File: src/rtl/matrix_add_stream.sv
// rtl/matrix_add_stream.sv - element-serial signed-magnitude matrix add/sub, P lanes per beat
// Valid/ready in and out, one-deep registered output, per-lane saturation.
module matrix_add_stream #(
  parameter int N = 32,
  parameter int R = 6,
  parameter int C = 6,
  parameter int P = 2
) (
  input  logic           clk,
  input  logic           rst,
  input  logic           mode,
  input  logic           in_valid,
  output logic           in_ready,
  input  logic [P*N-1:0] a_in,
  input  logic [P*N-1:0] b_in,
  output logic           out_valid,
  input  logic           out_ready,
  output logic [P*N-1:0] c_out,
  output logic           out_last,
  output logic           sat_flag,
  output logic           busy,
  output logic           done
);

  localparam int BEATS = R * C / P;
  localparam int CW = (BEATS > 1) ? $clog2(BEATS) : 1;
  localparam logic [CW-1:0] LAST_CNT = CW'(BEATS - 1);

  generate
    if ((R * C) % P != 0) begin : g_bad_lanes
      $error("matrix_add_stream: R*C must be a multiple of P");
    end
  endgenerate

  typedef enum logic {S_IDLE, S_RUN} state_t;

  state_t         state_q, state_d;
  logic [CW-1:0]  cnt_q, cnt_d;
  logic           mode_q, mode_d;
  logic           out_valid_q, out_valid_d;
  logic [P*N-1:0] c_q, c_d;
  logic           last_q, last_d;
  logic           sat_q, sat_d;
  logic           busy_q, busy_d;
  logic           done_q, done_d;

  logic           in_xfer;
  logic           op_sub;
  logic           at_last;
  logic [P*N-1:0] lane_res;
  logic [P-1:0]   lane_sat;

  // Returns {saturated, sign, magnitude}; a zero magnitude always comes out as +0.
  function automatic logic [N:0] lane_op(input logic [N-1:0] a,
                                         input logic [N-1:0] b,
                                         input logic         sub);
    logic          sa, sb, sr, sat;
    logic [N-2:0]  am, bm, mag;
    logic [N-1:0]  sum;
    sa  = a[N-1];
    sb  = b[N-1] ^ sub;
    am  = a[N-2:0];
    bm  = b[N-2:0];
    sat = 1'b0;
    sum = {1'b0, am} + {1'b0, bm};
    if (sa == sb) begin
      sr = sa;
      if (sum[N-1]) begin
        mag = '1;
        sat = 1'b1;
      end else begin
        mag = sum[N-2:0];
      end
    end else if (am >= bm) begin
      sr  = sa;
      mag = am - bm;
    end else begin
      sr  = sb;
      mag = bm - am;
    end
    if (mag == '0) sr = 1'b0;
    return {sat, sr, mag};
  endfunction

  assign in_ready = !out_valid_q | out_ready;
  assign in_xfer  = in_valid & in_ready;
  assign at_last  = (cnt_q == LAST_CNT);
  // The first beat of a matrix uses the live mode; later beats use the latched copy.
  assign op_sub   = (state_q == S_IDLE) ? mode : mode_q;

  always_comb begin
    lane_res = '0;
    lane_sat = '0;
    for (int k = 0; k < P; k++) begin
      {lane_sat[k], lane_res[k*N +: N]} = lane_op(a_in[k*N +: N], b_in[k*N +: N], op_sub);
    end
  end

  always_comb begin
    state_d     = state_q;
    cnt_d       = cnt_q;
    mode_d      = mode_q;
    out_valid_d = out_valid_q;
    c_d         = c_q;
    last_d      = last_q;
    sat_d       = sat_q;

    if (in_xfer) begin
      if (state_q == S_IDLE) mode_d = mode;
      if (at_last) begin
        cnt_d   = '0;
        state_d = S_IDLE;
      end else begin
        cnt_d   = cnt_q + 1'b1;
        state_d = S_RUN;
      end
      out_valid_d = 1'b1;
      c_d         = lane_res;
      last_d      = at_last;
      sat_d       = |lane_sat;
    end else if (out_ready) begin
      out_valid_d = 1'b0;
    end

    done_d = out_valid_q & out_ready & last_q;
    // Stays high until the cycle after the final beat leaves, including back-to-back matrices.
    busy_d = (state_d == S_RUN) | out_valid_d;
  end

  always_ff @(posedge clk) begin
    if (rst) begin
      state_q     <= S_IDLE;
      cnt_q       <= '0;
      mode_q      <= 1'b0;
      out_valid_q <= 1'b0;
      c_q         <= '0;
      last_q      <= 1'b0;
      sat_q       <= 1'b0;
      busy_q      <= 1'b0;
      done_q      <= 1'b0;
    end else begin
      state_q     <= state_d;
      cnt_q       <= cnt_d;
      mode_q      <= mode_d;
      out_valid_q <= out_valid_d;
      c_q         <= c_d;
      last_q      <= last_d;
      sat_q       <= sat_d;
      busy_q      <= busy_d;
      done_q      <= done_d;
    end
  end

  assign out_valid = out_valid_q;
  assign c_out     = c_q;
  assign out_last  = last_q;
  assign sat_flag  = sat_q;
  assign busy      = busy_q;
  assign done      = done_q;

endmodule

File: config.mk
export PLATFORM = asap7
export DESIGN_NAME = matrix_add_stream
export DESIGN_NICKNAME = d
export VERILOG_FILES = /design/src/rtl/matrix_add_stream.sv
export SDC_FILE = /design/constraint.sdc
export NUM_CORES = 1
export LEC_CHECK = 0
export BUFFER_PORTS_ARGS = -buffer_cell BUFx4_ASAP7_75t_R
export CORE_MARGIN = 1
export CORE_UTILIZATION = 55
export CORNER = WC
export DETAILED_ROUTE_END_ITERATION = 10
export HOLD_SLACK_MARGIN = 15.0
export PLACE_DENSITY = 0.77
export SYNTH_ARGS = -nofsm -noshare
export SYNTH_HDL_FRONTEND = slang
export SYNTH_SLANG_ARGS = --single-unit
File: constraint.sdc
# times in ps, capacitances in fF
create_clock -name clk -period 1150 [get_ports clk]
set_clock_uncertainty 20 [all_clocks]
set_input_delay 345 -clock clk [delete_from_list [all_inputs] [get_ports clk]]
set_output_delay 345 -clock clk [all_outputs]
set_load 2 [all_outputs]
==> reports/results.txt, run 1 <==
status - completed
synthesized area - 228 um^2
r2r endpoint - c_out[63]
DRC violations left - 0
P_leak - 2780 nW
CTS tree - done
synthesis-to-layout area growth - 9.00%
CTS Sinks - 76
max cap viols - 0
Final HPWL DP - 5.22 mm
syn_area_per_cell - 0.108 um^2
Area after DPL - 246 um^2
M4 WL - 888 um
startpoint of the worst register-to-register path - state_q
WL final - 6.16 mm
Vias/cell - 8.41
gpl congestion - 0.677
diodes inserted - 0
Pwr per Cell Area - 1650 mW/mm^2
hold wc startpoint - c_out[32]
Psw - 173 uW
synthesized net count - 2250
Post-synth ARST share - 0
core region area - 411 um^2
clk slew on worst S/H paths - 45 ps
Arr. time, crit path - 1138 ps
post-CTS setup repair buffer count - 0
hold crit path type - reg2reg
number of CTS-inserted buffers - 9
post-synthesis instance total - 2111
Final period util - 0.924
share of post-route cells with drive strength above 1 - 0.500
first-pass GRT wire length - 9.29 mm
number of global-route vias before repair - 17530
DR WL M3 - 2.83 mm
design area - 249 um^2
Worst-Margin Slew - 247 ps
slew margin rel. - 0.230
die height - 22.4 um
hold path depth - 1
CTS root buffer - BUFx4
most frequent cells in the layout - INVx1, AND2x2, BUFx4
commonest non-fill, non-tap cell in the layout - INVx1
Slew Viols, Final - 0
WHS Endpoint - c_out[32]
Final Hold Violating Endpoints - 0
DR WL/cell - 2.59 um
Comb pwr share - 0.701
worst-path fanout max - 17
cell internal pwr - 235 uW
flops & latches, synth - 76
Seq/Total Area, Yosys - 0.0971
remaining global-route overflow - 0
Die W - 22.4 um
Final #Nets - 2363
Core Rows - 75
vias - 20008
share of power burned in registers - 0.180
Max Root-Sink Buffers - 2
num ports - 203
CP startpoint kind - primary input
DRT antenna net count - 0
FF-to-FF setup slack - 346 ps
Cell variety after synth - 43
CP Capture Type - register
Clock Latency Late Sink - 97 ps
1st-iter DRT viols - 556
# hold bufs at CTS - 0
Peak supply drop - 0.000753 V
Synthesis Warnings - 1
Net Sw Frac - 0.421
setup_tns - 0 ps
First-pass DRT Iterations - 6
top_reg_cell synth - DFFHQNx1
kind of critical path - in2reg
IO buf count - 202
post-cts sizing count - 0
die area - 501 um^2
final setup violation count - 0
minimum clock period - 1062 ps
critical path data required time - 1226 ps
All-Layer GR Usage - 0.143
largest net degree at the start of global routing - 57
RSZ-0062 raised after global routing - no
FF-to-FF path depth - 14
CTS H-tree depth - 3
DRT M2 WL - 2.27 mm
Clk pwr share - 0.119
Initial Util - 0.555
Fmax achieved - 941 MHz
==> worst max-delay path by stage <==
stage / from / end / depth (start not counted)
floorplan: b_in[19] / c_out[31] / 16
global placement: b_in[6] / c_out[31] / 16
detailed placement: b_in[6] / c_out[31] / 16
CTS: b_in[6] / c_out[31] / 16
global route: b_in[6] / c_out[31] / 17
finish: b_in[6] / c_out[31] / 17
==> routing by layer <==
layer,track usage,share of wire,vias to the layer above
M7,0,0,-
M6,0,0,0
M5,0.0261,0.028,2
M4,0.0375,0.14,158
M3,0.276,0.46,1608
M2,0.354,0.37,10725
M1,-,-,7515
==> cells in the mapped netlist, drive strengths merged (9+ instances only) <==
library cell / n / area (um^2)
INV: 233 / 10.2
AND2: 221 / 19.4
AO21: 203 / 17.8
BUF: 185 / 14.0
MAJ: 150 / 19.7
NAND2: 137 / 12.0
OA21: 110 / 11.2
XNOR2: 109 / 17.5
OA211: 88 / 10.3
DFFHQN: 76 / 22.2
AND3: 73 / 6.39
NOR2: 69 / 6.04
AOI21: 51 / 5.95
XOR2: 48 / 7.70
AO221: 46 / 6.71
OR2: 46 / 4.02
OAI21: 43 / 5.02
OR3: 36 / 3.15
AND4: 25 / 2.55
AOI211: 20 / 3.50
AO31: 17 / 3.97
AO32: 17 / 1.98
OR4: 17 / 1.74
AO22: 15 / 1.97
AOI221: 15 / 3.06
AOI22: 9 / 1.31
==> through the flow <==
step                       util  hold WS [ps]  total power [mW]  setup slack, ps  instances
after detailed placement  0.598          65.2             0.360            -1.98       2363
after global routing      0.605          70.0             0.423             78.9       2379
after floorplan               -          62.6             0.308             36.2       2111
after global placement    0.598          66.0             0.358             3.65       2363
after CTS                 0.605          66.3             0.408              104       2379
final                     0.605          65.4             0.411             87.7       2379
==> power groups by stage <==
stage / clock [mW] / combinational (mW) / sequential, mW
2_1_floorplan: 0 / 0.232 / 0.0760
3_5_place_dp: 0 / 0.284 / 0.0764
3_3_place_gp: 0 / 0.282 / 0.0763
5_1_grt: 0.0512 / 0.297 / 0.0742
4_1_cts: 0.0492 / 0.285 / 0.0739
6_report: 0.0489 / 0.288 / 0.0739
==> cell families after synthesis <==
logic type	synth area share
xor gates and xnor gates	0.111
AOI/OAI and AO/OA	0.343
and+or+nand+nor	0.251
DFF	0.0971
adders and majority gates	0.0916
buffers and inverters	0.106
==> state kept, by name (all words and copies together), names as in the netlist <==
| name | cells |
|---|---|
| c_out | 64 |
| cnt_q | 5 |
| busy | 1 |
| done | 1 |
| mode_q | 1 |
| out_last | 1 |
| out_valid | 1 |
| sat_flag | 1 |
| state_q | 1 |
==> layout make-up <==
class                   count  area [um^2]
well taps                 150         4.37
clock buffers              10         1.36
repair buffers            287         27.3
clock inverters             6         1.52
flip-flops and latches     76         22.2
multi-input cells        1617          182
inverters                 233         10.2
fillers                  2281          162
==> worst max-delay path, cell delays in order <==
cell	delay, ps
BUFx4	47
XOR2x2	48
OR4x1	61
AOI221x1	24
AO21x1	49
AO211x2	61
AOI221x1	33
BUFx6f	46
BUFx2	49
NAND2x1	24
OA21x2	38
AO221x1	43
OAI21x1	28
OR4x1	56
OR4x1	55
OR5x1	80
OA31x2	40
No activity file was read; power rests on OpenSTA's default activity.
==> run 2, diff against run 1 <==
--- a/config.mk
+++ b/config.mk
@@ -11,7 +11,8 @@
 export CORNER = WC
 export DETAILED_ROUTE_END_ITERATION = 10
 export HOLD_SLACK_MARGIN = 15.0
-export PLACE_DENSITY = 0.77
+export PLACE_DENSITY = 0.8
+export REMOVE_ABC_BUFFERS = 1
 export SYNTH_ARGS = -nofsm -noshare
 export SYNTH_HDL_FRONTEND = slang
 export SYNTH_SLANG_ARGS = --single-unit
==> constraint.sdc (replaced) <==
# times in ps, capacitances in fF
create_clock -name clk -period 960 [get_ports clk]
set_clock_uncertainty 20 [all_clocks]
set_input_delay 288 -clock clk [delete_from_list [all_inputs] [get_ports clk]]
set_output_delay 288 -clock clk [all_outputs]
set_load 2 [all_outputs]
==> run 2 against run 1 <==
Cell area rose by 21%. Global-route usage rose by 1.4 points. Clock power rose by 5.7%. Total power rose by 36%. Via count rose by 15%. Register-to-register slack got worse by 150 ps. First-iteration DRC count fell by 3.4%. The flow now finishes with violations (setup timing). Sequential power rose by 20%. Utilization rose by 12 points. Critical path depth did not move. Setup slack got worse by 95 ps.
==> reports/results.txt, run 2 (synthesis results as in run 1) <==
crit-path cells - BUFx4f > XOR2x2 > OR4x1 > AOI221x1 > AO21x1 > AO211x2 > AOI221x1 > BUFx6f > BUFx12f > AND2x4 > AO21x1 > OA211x2 > AO21x1 > OR4x1 > OR4x1 > OR5x1 > OA31x2 (was BUFx4 > XOR2x2 > OR4x1 > AOI221x1 > AO21x1 > AO211x2 > AOI221x1 > BUFx6f > BUFx2 > NAND2x1 > OA21x2 > AO221x1 > OAI21x1 > OR4x1 > OR4x1 > OR5x1 > OA31x2)
Fmax achieved - 1030 MHz
DRT M2 WL - 2.28 mm (was 2.27 mm)
multi-input logic area - 182 um^2 (about the same)
Buf/Inv on CP - 3 (unchanged)
share of post-route cells with drive strength above 1 - 0.616 (was 0.500)
1st-iter DRT viols - 537 (was 556)
Final HPWL DP - 5.79 mm (was 5.22 mm)
startpoint of the worst register-to-register path - mode_q (was state_q)
Crit-path slowest cell - OR5x1 (unchanged)
Max Root-Sink Buffers - 2 (unchanged)
Finished Core Util - 0.730 (was 0.605)
Initial Util - 0.555 (unchanged)
Critical Path Start - a_in[5] (was b_in[6])
CTS tree - done (unchanged)
Final period util - 1.01
number of global-route vias before repair - 21159 (was 17530)
worst-path fanout max - 7 (was 17)
DR WL/cell - 2.23 um (was 2.59 um)
Peak supply drop - 0.000930 V (was 0.000753 V)
number of CTS-inserted buffers - 9 (unchanged)
CTS root buffer - BUFx4 (unchanged)
die area - 501 um^2 (unchanged)
IO buf count - 202 (unchanged)
slew margin rel. - 0.232 (was 0.230)
Vias/cell - 7.62 (was 8.41)
max reg flops - 64 (unchanged)
storage element area - 22.2 um^2 (unchanged)
remaining global-route overflow - 0 (unchanged)
Die W - 22.4 um (unchanged)
pre-CTS setup slack - -123 ps (was -1.98 ps)
RSZ-0062 raised after global routing - yes (was no)
num ports - 203 (unchanged)
commonest non-fill, non-tap cell in the layout - BUFx2 (was INVx1)
delay-heaviest family, CP - compound AO/OA/AOI/OAI gates (unchanged)
critical path data required time - 1035 ps (was 1226 ps)
Worst path max stage delay - 64 ps (was 80 ps)
first-pass GRT wire length - 10.3 mm (was 9.29 mm)
WL final - 6.77 mm (was 6.16 mm)
vias - 23093 (was 20008)
synthesis-to-layout area growth - 31.4% (was 9.00%)
Pwr per Cell Area - 1860 mW/mm^2 (was 1650 mW/mm^2)
M4 WL - 902 um (was 888 um)
CTS Sinks - 76 (unchanged)
Arr. time, crit path - 1042 ps (was 1138 ps)
Core Rows - 75 (unchanged)
CP startpoint kind - primary input (unchanged)
clk slew on worst S/H paths - 42 ps (was 45 ps)
P_leak - 3570 nW (was 2780 nW)
Slew Viols, Final - 0 (unchanged)
FF-to-FF path depth - 13 (was 14)
# hold bufs at CTS - 0 (unchanged)
final setup violation count - 2 (was 0)
gpl congestion - 0.660 (was 0.677)
CTS H-tree depth - 3 (unchanged)
max cap viols - 0 (unchanged)
DRT antenna net count - 0 (unchanged)
post-route insts no fill - 3032 (was 2379)
kind of critical path - in2reg (unchanged)
die height - 22.4 um (unchanged)
CP Capture Type - register (unchanged)
Worst Hold Margin - 68.0 ps (was 65.4 ps)
FF-to-FF setup slack - 198 ps (was 346 ps)
post-placement cell count - 2996 (was 2363)
failing checks - setup timing
minimum clock period - 967 ps
Worst setup endpoint - c_out[31] (unchanged)
Worst-Margin Slew - 246 ps (was 247 ps)
DR WL M3 - 3.36 mm (was 2.83 mm)
DRC violations left - 0 (unchanged)
All-Layer GR Usage - 0.156 (was 0.143)
Clock Latency Late Sink - 100 ps (was 97 ps)
diodes inserted - 0 (unchanged)
Final #Nets - 3016 (was 2363)
Fillers - 1985 (was 2281)
First-pass DRT Iterations - 4 (was 6)
r2r endpoint - c_out[31] (was c_out[63])
largest net degree at the start of global routing - 59 (was 57)
hold wc startpoint - c_out[42] (was c_out[32])
setup_tns - -7.65 ps (was 0 ps)
core region area - 411 um^2 (unchanged)
most frequent cells in the layout - BUFx2, INVx1, AND2x2 (was INVx1, AND2x2, BUFx4)
hold crit path type - reg2reg (unchanged)
status - complete, but fails checks (was completed)
number of cells on the critical path - 17 (unchanged)
Final Hold Violating Endpoints - 0 (unchanged)
crit path setup slack, layout - -6.97 ps (was 87.7 ps)
-- run 2: final cells by class --
cell class              count  share of cell area
clock inverters             7             0.00539
repair buffers            940               0.262
flip-flops and latches     76              0.0739
inverters                 233              0.0344
clock buffers               9             0.00306
well taps                 150              0.0146
multi-input cells        1617               0.607
-- run 2: worst min-delay path by stage --
stage / endpoint / slack (ps) / cells after the start
floorplan: c_out[32] / 62 / 1
detailed placement: c_out[41] / 67 / 1
finish: c_out[42] / 68 / 1
global route: c_out[42] / 72 / 1
global placement: c_out[32] / 66 / 1
CTS: c_out[42] / 68 / 1
-- run 2: routing by layer --
metal	up-vias	GRT usage	part of all wire
M5	4	0.0320	0.033
M6	0	0	0.00059
M4	232	0.0366	0.13
M7	-	0	0
M1	8818	-	-
M3	1912	0.334	0.50
M2	12127	0.352	0.34
-- run 2: report_power, final --
part           internal, mW  switching, mW  leakage, nW  total [mW]
clock                0.0179         0.0337         28.9      0.0517
sequential           0.0849        0.00378          215      0.0889
combinational         0.224          0.188         3320       0.416
total                 0.327          0.226         3570       0.557
-- run 2: metrics by stage --
stage	area (um^2)	total power, mW
CTS	298	0.546
global placement	295	0.489
detailed placement	295	0.495
global route	300	0.572
floorplan	214	0.344
finish	300	0.557
-- run 2: repair_timing --
item                                    in CTS  in global routing
setup buffers                                4                 14
endpoints found under the hold margin        0                  0
gates resized for setup                      4                 41
endpoints found under the setup margin       1                  2
pin swaps                                   15                 39
gates cloned                                 0                  2
